==> src/rtl/core_ctrl_pkg.sv <==
// Shared types and constants for the core run controller.
//   state_e    : controller sequencing states
//   port_sel_e : owner of the data_mem write port
//   mem_port_t : one data_mem port (address, write data, byte enables)
package core_ctrl_pkg;

  localparam int unsigned DIGEST_W    = 256;
  localparam int unsigned ADDR_W      = 32;
  localparam int unsigned DATA_W      = 32;
  localparam int unsigned WE_W        = 4;
  localparam logic [31:0] EBREAK_INSN = 32'h0010_0073;

  typedef enum logic [1:0] {
    IDLE,
    LOAD,
    RUN,
    DONE
  } state_e;

  typedef enum logic [1:0] {
    SEL_NONE,
    SEL_HOST,
    SEL_CORE
  } port_sel_e;

  typedef struct packed {
    logic [ADDR_W-1:0] addr;
    logic [DATA_W-1:0] din;
    logic [WE_W-1:0]   we;
  } mem_port_t;

endpackage

==> src/rtl/core_run_ctrl_if.sv <==
// Host message-word stream into the run controller.
//   valid : host word valid (host -> controller)
//   ready : controller accepts a word (controller -> host)
//   data  : 32-bit message word (host -> controller)
interface core_run_ctrl_if;
  import core_ctrl_pkg::*;

  logic              valid;
  logic              ready;
  logic [DATA_W-1:0] data;

  modport master (output valid, output data, input ready);
  modport slave  (input valid, input data, output ready);

endinterface

==> src/rtl/dmem_port_mux.sv <==
// Combinational data_mem port select.
//   sel       : port owner chosen by the controller FSM
//   core_port : core address / store data / byte enables
//   host_port : loader address / data / byte enables
//   core_en   : core clock enable; gates core writes so a frozen core never stores
//   mem_port  : port presented to data_mem
module dmem_port_mux
  import core_ctrl_pkg::*;
(
  input  port_sel_e sel,
  input  mem_port_t core_port,
  input  mem_port_t host_port,
  input  logic      core_en,
  output mem_port_t mem_port
);

  always_comb begin
    mem_port = '0;
    unique case (sel)
      SEL_HOST: mem_port = host_port;
      SEL_CORE: begin
        mem_port    = core_port;
        mem_port.we = core_port.we & {WE_W{core_en}};
      end
      default:  mem_port = '0;
    endcase
  end

endmodule

==> src/rtl/core_run_ctrl.sv <==
// Sequences one hash job on the single-cycle RV32 core: loads the message into
// data_mem with the core held in reset, runs the core until the halt instruction
// or a timeout, then freezes it and captures the digest register window.
//   clk, reset             : core clock, async active-high reset
//   start                  : job start pulse (honoured in IDLE / DONE)
//   host_wr                : host message word stream (slave side)
//   core_rst, core_en      : core reset and combinational clock enable
//   instruction            : current instruction, watched for the halt opcode
//   core_addr/din/we       : core data_mem port
//   mem_addr/din/we        : data_mem port (combinational select)
//   digest_in, digest      : live register window and captured result
//   busy, done, timeout    : job status
//   cycle_count            : RUN cycles in which the core was enabled
module core_run_ctrl
  import core_ctrl_pkg::*;
#(
  parameter int unsigned MSG_WORDS = 16,
  parameter logic [31:0] MSG_BASE  = 32'h0000_0100,
  parameter logic [31:0] HALT_INSN = EBREAK_INSN,
  parameter logic [31:0] TIMEOUT   = 32'd1000000
) (
  input  logic                clk,
  input  logic                reset,
  input  logic                start,
  core_run_ctrl_if.slave      host_wr,
  output logic                core_rst,
  output logic                core_en,
  input  logic [31:0]         instruction,
  input  logic [31:0]         core_addr,
  input  logic [31:0]         core_din,
  input  logic [3:0]          core_we,
  output logic [31:0]         mem_addr,
  output logic [31:0]         mem_din,
  output logic [3:0]          mem_we,
  input  logic [DIGEST_W-1:0] digest_in,
  output logic [DIGEST_W-1:0] digest,
  output logic                busy,
  output logic                done,
  output logic                timeout,
  output logic [31:0]         cycle_count
);

  localparam int unsigned IDX_W = $clog2(MSG_WORDS + 1);

  state_e              state_q, state_d;
  logic [IDX_W-1:0]    word_idx_q, word_idx_d;
  logic [31:0]         count_d, count_inc;
  logic [DIGEST_W-1:0] digest_d;
  logic                timeout_d;
  logic                ready_q;
  logic                accept;
  logic                halt_hit;
  port_sel_e           sel;
  mem_port_t           core_port, host_port, mem_port;

  assign host_wr.ready = ready_q;
  assign accept        = host_wr.valid & ready_q;
  assign halt_hit      = (instruction == HALT_INSN);
  assign count_inc     = cycle_count + 32'd1;

  // The halt instruction is never clocked into the core.
  assign core_en = (state_q == RUN) && !halt_hit;

  // Next-state and datapath updates.
  always_comb begin
    state_d    = state_q;
    word_idx_d = word_idx_q;
    count_d    = cycle_count;
    digest_d   = digest;
    timeout_d  = timeout;
    sel        = SEL_NONE;
    unique case (state_q)
      IDLE, DONE: begin
        if (start) begin
          state_d    = LOAD;
          word_idx_d = '0;
          count_d    = '0;
          timeout_d  = 1'b0;
        end
      end
      LOAD: begin
        sel = SEL_HOST;
        if (accept) begin
          word_idx_d = word_idx_q + IDX_W'(1);
          if (word_idx_q == IDX_W'(MSG_WORDS - 1)) state_d = RUN;
        end
      end
      RUN: begin
        sel = SEL_CORE;
        // Halt takes priority over a coincident timeout and is not counted.
        if (halt_hit) begin
          state_d   = DONE;
          digest_d  = digest_in;
          timeout_d = 1'b0;
        end else begin
          count_d = count_inc;
          if (count_inc == TIMEOUT) begin
            state_d   = DONE;
            digest_d  = digest_in;
            timeout_d = 1'b1;
          end
        end
      end
      default: state_d = IDLE;
    endcase
  end

  // State and registered status; status flags are decoded from the next state
  // so they line up with the state register.
  always_ff @(posedge clk or posedge reset) begin
    if (reset) begin
      state_q     <= IDLE;
      word_idx_q  <= '0;
      cycle_count <= '0;
      digest      <= '0;
      timeout     <= 1'b0;
      core_rst    <= 1'b1;
      ready_q     <= 1'b0;
      busy        <= 1'b0;
      done        <= 1'b0;
    end else begin
      state_q     <= state_d;
      word_idx_q  <= word_idx_d;
      cycle_count <= count_d;
      digest      <= digest_d;
      timeout     <= timeout_d;
      core_rst    <= (state_d == IDLE) || (state_d == LOAD);
      ready_q     <= (state_d == LOAD);
      busy        <= (state_d == LOAD) || (state_d == RUN);
      done        <= (state_d == DONE);
    end
  end

  // Loader port: message word N lands at MSG_BASE + 4*N.
  always_comb begin
    host_port.addr = MSG_BASE + (32'(word_idx_q) << 2);
    host_port.din  = host_wr.data;
    host_port.we   = accept ? 4'hF : 4'h0;
    core_port.addr = core_addr;
    core_port.din  = core_din;
    core_port.we   = core_we;
  end

  dmem_port_mux u_dmem_port_mux (
    .sel       (sel),
    .core_port (core_port),
    .host_port (host_port),
    .core_en   (core_en),
    .mem_port  (mem_port)
  );

  assign mem_addr = mem_port.addr;
  assign mem_din  = mem_port.din;
  assign mem_we   = mem_port.we;

endmodule

==> src/flat_wrapper.sv <==
// flat-port wrapper written by rule: the top's interface ports become plain ports
module core_run_ctrl_flat import core_ctrl_pkg::*;
#(
  parameter int unsigned MSG_WORDS = 16,
  parameter logic [31:0] MSG_BASE  = 32'h0000_0100,
  parameter logic [31:0] HALT_INSN = EBREAK_INSN,
  parameter logic [31:0] TIMEOUT   = 32'd1000000
)
  (clk, reset, start, core_rst, core_en, instruction, core_addr, core_din, core_we, mem_addr, mem_din, mem_we, digest_in, digest, busy, done, timeout, cycle_count, host_wr_valid, host_wr_data, host_wr_ready);
  core_run_ctrl_if host_wr_i ();
  input  logic clk;
  input  logic reset;
  input  logic start;
  output logic core_rst;
  output logic core_en;
  input  logic [31:0] instruction;
  input  logic [31:0] core_addr;
  input  logic [31:0] core_din;
  input  logic [3:0] core_we;
  output logic [31:0] mem_addr;
  output logic [31:0] mem_din;
  output logic [3:0] mem_we;
  input  logic [DIGEST_W-1:0] digest_in;
  output logic [DIGEST_W-1:0] digest;
  output logic busy;
  output logic done;
  output logic timeout;
  output logic [31:0] cycle_count;
  input wire logic [$bits(host_wr_i.valid)-1:0] host_wr_valid;
  input wire logic [$bits(host_wr_i.data)-1:0] host_wr_data;
  output wire logic [$bits(host_wr_i.ready)-1:0] host_wr_ready;
  assign host_wr_i.valid = host_wr_valid;
  assign host_wr_i.data = host_wr_data;
  assign host_wr_ready = host_wr_i.ready;
  core_run_ctrl #(.MSG_WORDS(MSG_WORDS), .MSG_BASE(MSG_BASE), .HALT_INSN(HALT_INSN), .TIMEOUT(TIMEOUT)) u_core (.clk(clk), .reset(reset), .start(start), .host_wr(host_wr_i), .core_rst(core_rst), .core_en(core_en), .instruction(instruction), .core_addr(core_addr), .core_din(core_din), .core_we(core_we), .mem_addr(mem_addr), .mem_din(mem_din), .mem_we(mem_we), .digest_in(digest_in), .digest(digest), .busy(busy), .done(done), .timeout(timeout), .cycle_count(cycle_count));
endmodule
==> config.mk <==
export PLATFORM = ihp-sg13g2
export DESIGN_NAME = core_run_ctrl_flat
export DESIGN_NICKNAME = d
export VERILOG_FILES = /design/src/rtl/core_ctrl_pkg.sv /design/src/rtl/core_run_ctrl_if.sv /design/src/rtl/dmem_port_mux.sv /design/src/rtl/core_run_ctrl.sv /design/src/flat_wrapper.sv
export SDC_FILE = /design/constraint.sdc
export NUM_CORES = 1
export LEC_CHECK = 0
export ABC_AREA = 1
export BUFFER_PORTS_ARGS = -buffer_cell sg13g2_buf_2
export CAP_MARGIN = 10
export CORE_UTILIZATION = 43
export DETAILED_ROUTE_END_ITERATION = 10
export GPL_ROUTABILITY_DRIVEN = 0
export PLACE_DENSITY = 0.78
export SETUP_SLACK_MARGIN = 0.5
export SLEW_MARGIN = 20
export SYNTH_ARGS = -nofsm -noshare
export SYNTH_HDL_FRONTEND = slang
export SYNTH_SLANG_ARGS = --single-unit
==> constraint.sdc <==
create_clock -name clk -period 6.97 [get_ports clk]
set_input_delay 1.394 -clock clk [delete_from_list [all_inputs] [get_ports clk]]
set_output_delay 1.394 -clock clk [all_outputs]
set_load 0.01 [all_outputs]
* Word-level counts from Yosys, hierarchy flattened
Cells that the tools add are included.
** Storage, ports and cells
- Bits in registers :: 300
- Input bits :: 392
- Output and inout bits :: 362
- Logic and storage cells :: 64
** Cells by class
- $add $sub $neg :: 3
- Eq/ne operators :: 15
- Multiplexer cells :: 21
- Bitwise operators :: 2
- Reductions and logical operators :: 14
** Operator list (count)
- $mux 256 :: 2
- $pmux 68 s2 :: 1
- $mux 32 :: 2
- $pmux 32 s2 :: 1
- $add 32x1->32 const B :: 1
- $eq 32x20->1 const B :: 1
- $eq 32x21->1 const B :: 1
- $add 9x7->10 const A :: 1
- $eq 2x2->1 const B :: 5
- $mux 2 :: 5
- $mux 5 :: 2
- $pmux 5 s2 :: 1
- $reduce_and 3->1 :: 3
- $eq 2x1->1 const B :: 3
- $pmux 2 s3 :: 1
- $reduce_bool 2->1 :: 3
- $add 5x1->5 const B :: 1
- $eq 5x4->1 const B :: 1
- $and 4x4->4 :: 1
- $logic_not 2->1 :: 2
- $mux 4 :: 1
- $ne 2x2->1 const B :: 2
- $pmux 2 s2 :: 1
- $mux 1 :: 3
- 9 further kinds :: 10

* Longest topological paths before layout
Gate-level depths: netlist of run 1.
- Depth in word-level cells :: 7
- Mapped depth :: 25

* Cells and area by module
A second synthesis of run 1 with hierarchy kept.
** Unflattened totals
- Cell total of the unflattened synthesis :: 1627
- Area total of the unflattened synthesis :: 25773.4 um2
** By module, submodules not included
- core_run_ctrl :: instances 1, cells each 1397, area each 24038.8 um2, seq. area each 14696.6 um2
- dmem_port_mux :: instances 1, cells each 230, area each 1734.6 um2, seq. area each 0.0 um2

* Worst setup path after synthesis of run 1
No wires, ideal clock.
- Kind :: input-to-output
- From :: in instruction[19]
- To :: out mem_we[0]
- Arrival :: 2.416 ns
- Required time :: 5.576 ns
- Setup slack :: 3.160 ns
- Stages on the path :: 7
- Buffers on the path :: 1
- Cells stage by stage :: nor4_1 -> and4_1 -> nand4_1 -> nand2_1 -> inv_1 -> buf_1 -> a21o_1
** On the way
- Word-level cells in the longest chain between the ends :: 5
** Ends and longest elaborated chain
- start, declared :: line flat_wrapper.sv:16 : input logic [31:0] instruction;
- $eq 32x21->1 :: line core_run_ctrl.sv:58 : assign halt_hit = (instruction == HALT_INSN);
- $logic_not 1->1 :: line core_run_ctrl.sv:62 : assign core_en = (state_q == RUN) && !halt_hit;
- $logic_and 1x1->1 :: line core_run_ctrl.sv:62
- net core_en :: line flat_wrapper.sv:15 : output logic core_en;
- $and 4x4->4 :: line dmem_port_mux.sv:23 : mem_port.we = core_port.we & {WE_W{core_en}};
- $pmux 68 s2 :: line dmem_port_mux.sv:19 : unique case (sel)
- end, declared :: line flat_wrapper.sv:22 : output logic [3:0] mem_we;
The timed path passes the listed nets, and every way through them passes these cells.

* Worst setup path after layout of run 1
- From :: reg u_core.cycle_count[1]
- To :: reg u_core.digest[7]
** On the way
- Word-level cells in the longest chain between the ends :: 4
** Ends and longest elaborated chain
- start, declared :: line core_run_ctrl.sv:40 : output logic [31:0] cycle_count
- start signal, assigned :: line core_run_ctrl.sv:124 : cycle_count <= count_d;
- $add 32x1->32 :: line core_run_ctrl.sv:59 : assign count_inc = cycle_count + 32'd1;
- $eq 32x20->1 :: line core_run_ctrl.sv:97 : if (count_inc == TIMEOUT) begin
- $reduce_bool 2->1 (no line)
- $reduce_and 2->1 (no line)
- end signal, assigned :: line core_run_ctrl.sv:125 : digest <= digest_d;
- end, declared :: line core_run_ctrl.sv:36 : output logic [DIGEST_W-1:0] digest,
Every way passes these cells.
A chain may end at the register's enable or synchronous reset.

==> results.sh, run 1 <==
export IMPL_run_status="complete, no violations"
export IMPL_pwr_share_comb=0.040
export IMPL_wl_metal3_um=33500
export IMPL_worst_ep_arrival_time_ps=4170
export IMPL_clock_latency_ps=300
export IMPL_grt_usage=0.116
export IMPL_crit_reg2reg_launch="u_core.cycle_count[1]"
export IMPL_hp_class="register to register"
export IMPL_layout_nets=2817
export IMPL_critPathLaunchType="register"
export IMPL_synth_simple_area_share=0.147
export IMPL_synth_comb_area_leader="simple AND/OR/NAND/NOR gates"
export IMPL_postSynthRegisterBits=300
export IMPL_syn_to_final_growth_pct=32.9
export IMPL_r2r_cells=26
export IMPL_clk_pin_slew_ps=30
export IMPL_dp_final_hpwl_um=60600
export IMPL_timing_setup_tns_ps=0
export IMPL_tightest_slew_ps=348
export IMPL_maxCapViolations=0
export IMPL_dp_slack_ps=3020
export IMPL_cts_repair_resized=0
export IMPL_rr_endpoint="u_core.digest[7]"
export IMPL_dieHeight_um=277
export IMPL_finalSetupViolCount=0
export IMPL_drv_fanout=0
export IMPL_drc=0
export IMPL_critical_path_peak_fanout=8
export IMPL_synth_main_ff_cell="dfrbpq_1"
export IMPL_dp_cells=2376
export IMPL_slew_headroom=0.861
export IMPL_fin_cells=2426
export IMPL_min_path_cells=2
export IMPL_metal4WireLength_um=2390
export IMPL_timing_hold_ws_ps=285
export IMPL_fmax_mhz=250
export IMPL_post_cts_setup_buffers=0
export IMPL_finalHoldViolCount=0
export IMPL_wl_um=72000
export IMPL_swShare=0.147
export IMPL_setup_ws_ps=2970
export IMPL_die_x_um=277
export IMPL_p_seq_frac=0.594
export IMPL_num_rows=63
export IMPL_ant_nets=0
export IMPL_synth_avg_cell_area_um2=16.4
export IMPL_powerDensity_nw_per_um2=116
export IMPL_rrSetupSlack_ps=2970
export IMPL_num_antenna_cells=0
export IMPL_antenna_found_initial=0
export IMPL_coreArea_um2=57600
export IMPL_mostFrequentLayoutCell="buf_2"
export IMPL_ys_types=28
export IMPL_synthMuxAreaShare=0
export IMPL_worstHoldStart="u_core.digest[35]"
export IMPL_slew_viol_final=0
export IMPL_grt_setup_unrepaired="false"
export IMPL_syn_nets=1929
export IMPL_power_switching_w=0.000571
export IMPL_ir_drop_mv=2.43
export IMPL_gr_total_overflow=0
export IMPL_period_needed_ps=4000
export IMPL_clock_sinks=300
export IMPL_cts_tree="built"
export IMPL_ctsHtreeMaxLevel=3
export IMPL_drt_pass1_iter_count=4
export IMPL_dieArea_um2=76900
export IMPL_syn_cell_area_um2=25200
export IMPL_fin_skew_ps=11.1
export IMPL_pin_count=754
export IMPL_grt_max_degree=9
export IMPL_start_util=0.438
export IMPL_vias_per_cell=5.54
export IMPL_required_ps=7140
export IMPL_p_int_w=0.00332
export IMPL_num_vias=13400
export IMPL_yosys_warnings=1
export IMPL_period_share=0.574
export IMPL_p_leak_nw=1760
export IMPL_cts_buffers=47
export IMPL_root_buffer="buf_8"
export IMPL_hold_buffers=0
export IMPL_path_class="register to register"
export IMPL_port_buffers=753
export IMPL_synth_xor_area_frac=0.00460
export IMPL_clockPowerShare=0.366
export IMPL_min_delay_worst_endpoint="u_core.digest[35]"
export IMPL_worstSetupEndpointType="register"
export IMPL_ctsLongestPathBuffers=3
export IMPL_drt_first_iter_violations=874
export IMPL_power_w=0.00389
export IMPL_drive_gt1_frac=0.337
export IMPL_well_tap_count=0
export IMPL_grt_pass1_vias=13400
export IMPL_synth_compound_area_frac=0.125
export IMPL_yosysSeqAreaShare=0.582
export IMPL_synth_cells=1537
export IMPL_grt_pass1_wl_um=102000
export IMPL_avgRoutedWirePerCell_um=29.7
export IMPL_final_cell_mix="buf_2 (753), nand2_1 (350), inv_1 (342), o21ai_1 (324), dfrbpq_1 (300)"
export IMPL_metal2_length_um=36100
==> flip-flops by register name, summed over array words and instances (netlist names), 2 cells and up <==
register            flops
u_core.cycle_count     32
u_core.word_idx_q       5
u_core.state_q          2
u_core.digest         256
==> worst max-delay path, cell delays in order, from the launching register on <==
cell      delay, ps
dfrbpq_1        220
nand3_1         140
nor3_2          130
nand4_1         220
nor3_2          160
nand4_1         290
nor3_2          180
nand4_1         240
nor3_2          220
nand3_1         170
nand2b_1         70
nand2_1          70
nand3_1          60
nor2_2           40
nand2_2          40
nand2_2          50
nand2_2          90
buf_1           120
buf_1           210
buf_1           190
buf_1           170
buf_1           200
buf_1           160
buf_1           140
buf_1           170
nand2_1          70
o21ai_1          50
==> synthesized netlist by cell type (all sizes together) (5+ instances only) <==
cell type  count  area share
o21ai        324        0.12
inv          343       0.074
nor2          23      0.0068
nor4           8      0.0039
xnor2          8      0.0046
buf           74       0.068
nor3          16      0.0083
nand3         18      0.0065
dfrbpq       300        0.58
a21o           5      0.0025
nand2b         5      0.0018
nand4         14      0.0060
nor2b         28       0.010
nand2        353        0.10
a21oi         13      0.0047
==> cell type report <==
type	instances	area, µm²
repair buffers	913	7990
flip-flops and latches	300	14700
clock inverters	1	10.9
clock buffers	49	2030
fillers	3004	24000
inverters	343	1870
multi-input cells	820	6970
==> cells by family (layout without fill, tap and decap cells) <==
group / Yosys count / count (layout)
DFF: 300 / 300
AOI/OAI and AO/OA: 344 / 344
and+or+nand+nor: 468 / 468
xor gates and xnor gates: 8 / 8
buffers and inverters: 417 / 1306
==> through the flow <==
stage	utilization	cell area, µm²
after floorplan	-	25200
after global placement	0.547	31500
after detailed placement	0.547	31500
after CTS	0.583	33600
after global routing	0.583	33600
final	0.583	33600
==> worst max-delay path by stage <==
stage,startpoint,end,slack (ps),depth (start not counted)
5_1_grt,u_core.cycle_count[0],u_core.digest[7],2480,26
3_5_place_dp,instruction[30],core_en,3020,8
2_1_floorplan,reset,u_core.busy,2810,1
6_report,u_core.cycle_count[1],u_core.digest[7],2970,26
4_1_cts,instruction[30],core_en,2990,8
3_3_place_gp,instruction[19],core_en,3060,8
==> routing by layer <==
metal   track usage  part of all wire
Metal5            0           0.00064
Metal2        0.277              0.50
Metal3        0.195              0.46
Metal4     0.000784             0.033
==> power by group through the flow <==
stage | logic [W] | clock network [W] | registers, W
2_1_floorplan | 0.0000480 | 0 | 0.00235
3_3_place_gp | 0.000152 | 0 | 0.00233
3_5_place_dp | 0.000155 | 0 | 0.00233
4_1_cts | 0.000156 | 0.00144 | 0.00231
5_1_grt | 0.000171 | 0.00150 | 0.00231
6_report | 0.000157 | 0.00142 | 0.00231
No activity file was read; power rests on OpenSTA's default activity.
==> run 2: changes to the inputs <==
==> constraint.sdc (replaced) <==
create_clock -name clk -period 3.32 [get_ports clk]
set_input_delay 0.664 -clock clk [delete_from_list [all_inputs] [get_ports clk]]
set_output_delay 0.664 -clock clk [all_outputs]
set_load 0.01 [all_outputs]
==> run 2 against run 1 <==
Net effect:
- the run now ends with setup timing unresolved
- utilization is 9.4 points higher
- hold slack worse by 0.67 ps
- sequential share of layout area is 6.1 points lower
- count of clock-buffer cells in the layout stayed put
==> results.sh, run 2 (same netlist as run 1, synthesis figures left out) <==
export IMPL_cts_tree="built"
export IMPL_drt_first_iter_violations=1260
export IMPL_rr_endpoint="u_core.cycle_count[3]"
export IMPL_fmax_mhz=280
export IMPL_nFillCells=2378
export IMPL_root_buffer="buf_8"
export IMPL_layout_nets=2991
export IMPL_drive_gt1_frac=0.396
export IMPL_grt_setup_unrepaired="true"
export IMPL_num_rows=63
export IMPL_clock_latency_ps=300
export IMPL_powerDensity_nw_per_um2=211
export IMPL_ir_drop_mv=4.92
export IMPL_period_share=1.08
export IMPL_setup_ws_ps=-250
export IMPL_worst_ep_arrival_time_ps=3740
export IMPL_endpoint="u_core.cycle_count[3]"
export IMPL_regMostFlops="u_core.digest"
export IMPL_pin_count=754
export IMPL_critPathLaunchType="register"
export IMPL_cpMostUsedCell="buf_1"
export IMPL_start_util=0.438
export IMPL_finalSetupViolCount=11
export IMPL_ctsLongestPathBuffers=3
export IMPL_power_w=0.00823
export IMPL_crit_path_top_delay_cell="dfrbpq_2"
export IMPL_num_vias=15400
export IMPL_gr_total_overflow=0
export IMPL_seqCellArea_um2=14700
export IMPL_r2r_cells=42
export IMPL_dp_final_hpwl_um=61200
export IMPL_syn_to_final_growth_pct=54.5
export IMPL_rrSetupSlack_ps=-250
export IMPL_ant_nets=0
export IMPL_die_x_um=277
export IMPL_num_antenna_cells=0
export IMPL_slew_viol_final=0
export IMPL_clock_sinks=300
export IMPL_well_tap_count=0
export IMPL_antenna_found_initial=0
export IMPL_tightest_slew_ps=346
export IMPL_startpoint="u_core.cycle_count[1]"
export IMPL_finalHoldViolCount=0
export IMPL_top_regs="u_core.digest (256), u_core.cycle_count (32), u_core.word_idx_q (5)"
export IMPL_coreArea_um2=57600
export IMPL_cts_buffers=47
export IMPL_wl_um=87400
export IMPL_fin_skew_ps=11.0
export IMPL_critical_path_peak_fanout=4
export IMPL_hold_buffers=0
export IMPL_grt_pass1_wl_um=106000
export IMPL_run_status="finished, violations left"
export IMPL_grt_max_degree=9
export IMPL_maxCapViolations=0
export IMPL_p_leak_nw=1590
export IMPL_fin_util=0.677
export IMPL_slowest_delay_ps=200
export IMPL_dieArea_um2=76900
export IMPL_vias_per_cell=5.92
export IMPL_dp_slack_ps=194
export IMPL_path_class="register to register"
export IMPL_final_cell_mix="buf_2 (774), inv_1 (339), o21ai_1 (324), dfrbpq_1 (296), nand2_1 (291)"
export IMPL_hp_class="register to register"
export IMPL_required_ps=3490
export IMPL_multi_input_area_um2=7190
export IMPL_ctsHtreeMaxLevel=3
export IMPL_port_buffers=753
export IMPL_grt_pass1_vias=13900
export IMPL_dieHeight_um=277
export IMPL_drv_fanout=0
export IMPL_avgRoutedWirePerCell_um=33.6
export IMPL_period_needed_ps=3570
export IMPL_mostFrequentLayoutCell="buf_2"
export IMPL_drt_pass1_iter_count=5
export IMPL_worstSetupEndpointType="register"
export IMPL_clk_pin_slew_ps=30
export IMPL_slew_headroom=0.862
export IMPL_largest_register_ffs=256
export IMPL_violations="setup timing"
export IMPL_crit_reg2reg_launch="u_core.cycle_count[1]"
export IMPL_drc=0
export IMPL_grt_usage=0.120
## run 2: changes by cell type in the layout (fill, tap and decap cells not counted), sizes merged
cell | before | now
buf | 962 | 1136
## run 2: worst min path at each step
stage | start | endpoint | slack, ps | cells after the start
after detailed placement | u_core.digest[101] | u_core.digest[101] | 280 | 2
after global placement | u_core.digest[177] | u_core.digest[177] | 280 | 2
final | u_core.digest[101] | u_core.digest[101] | 280 | 2
after floorplan | u_core.word_idx_q[3] | u_core.word_idx_q[3] | 290 | 2
after global routing | u_core.digest[168] | u_core.digest[168] | 300 | 2
after CTS | u_core.digest[101] | u_core.digest[101] | 290 | 2
## run 2: metal layers
layer | track usage | vias to the layer above | wire, µm
Metal1 | - | 7119 | -
Metal2 | 0.282 | 7373 | 43500
Metal3 | 0.198 | 886 | 37400
Metal4 | 0.00851 | 24 | 6380
Metal5 | 0 | - | 143
## run 2: layout make-up
| type | count | share of cell area |
|---|---|---|
| sequential | 300 | 0.377 |
| timing repair buffer | 1087 | 0.338 |
| multi-input combinational | 820 | 0.184 |
| clock buffer | 49 | 0.0520 |
| inverter | 343 | 0.0482 |
| clock inverter | 1 | 0.000279 |
## run 2: worst max-delay path: cells and delay by family, from the launching register on
kind / cells / cell delay (ps)
buf+inv: 37 / 2780
simple gates: 4 / 390
flops: 1 / 200
compound gates: 1 / 60
## run 2: report_power, final
part / switching, W / internal (W)
sequential: 0.0000000127 / 0.00486
clock: 0.00108 / 0.00195
combinational: 0.000174 / 0.000171
## run 2: metrics by stage
| stage | instances | instance area, µm² | TNS (ps) | hold WS [ps] |
|---|---|---|---|---|
| final | 2600 | 39000 | -807 | 285 |
| after global routing | 2600 | 39000 | -20290 | 295 |
| after CTS | 2506 | 34300 | 0 | 288 |
| after detailed placement | 2388 | 31700 | 0 | 280 |
| after global placement | 2387 | 31700 | 0 | 277 |
| after floorplan | 1537 | 25200 | 0 | 290 |
## run 2: what timing repair did
item	CTS	global route
pin swaps	11	103
gates resized for setup	12	430
endpoints found under the setup margin	251	264
setup buffers	68	94
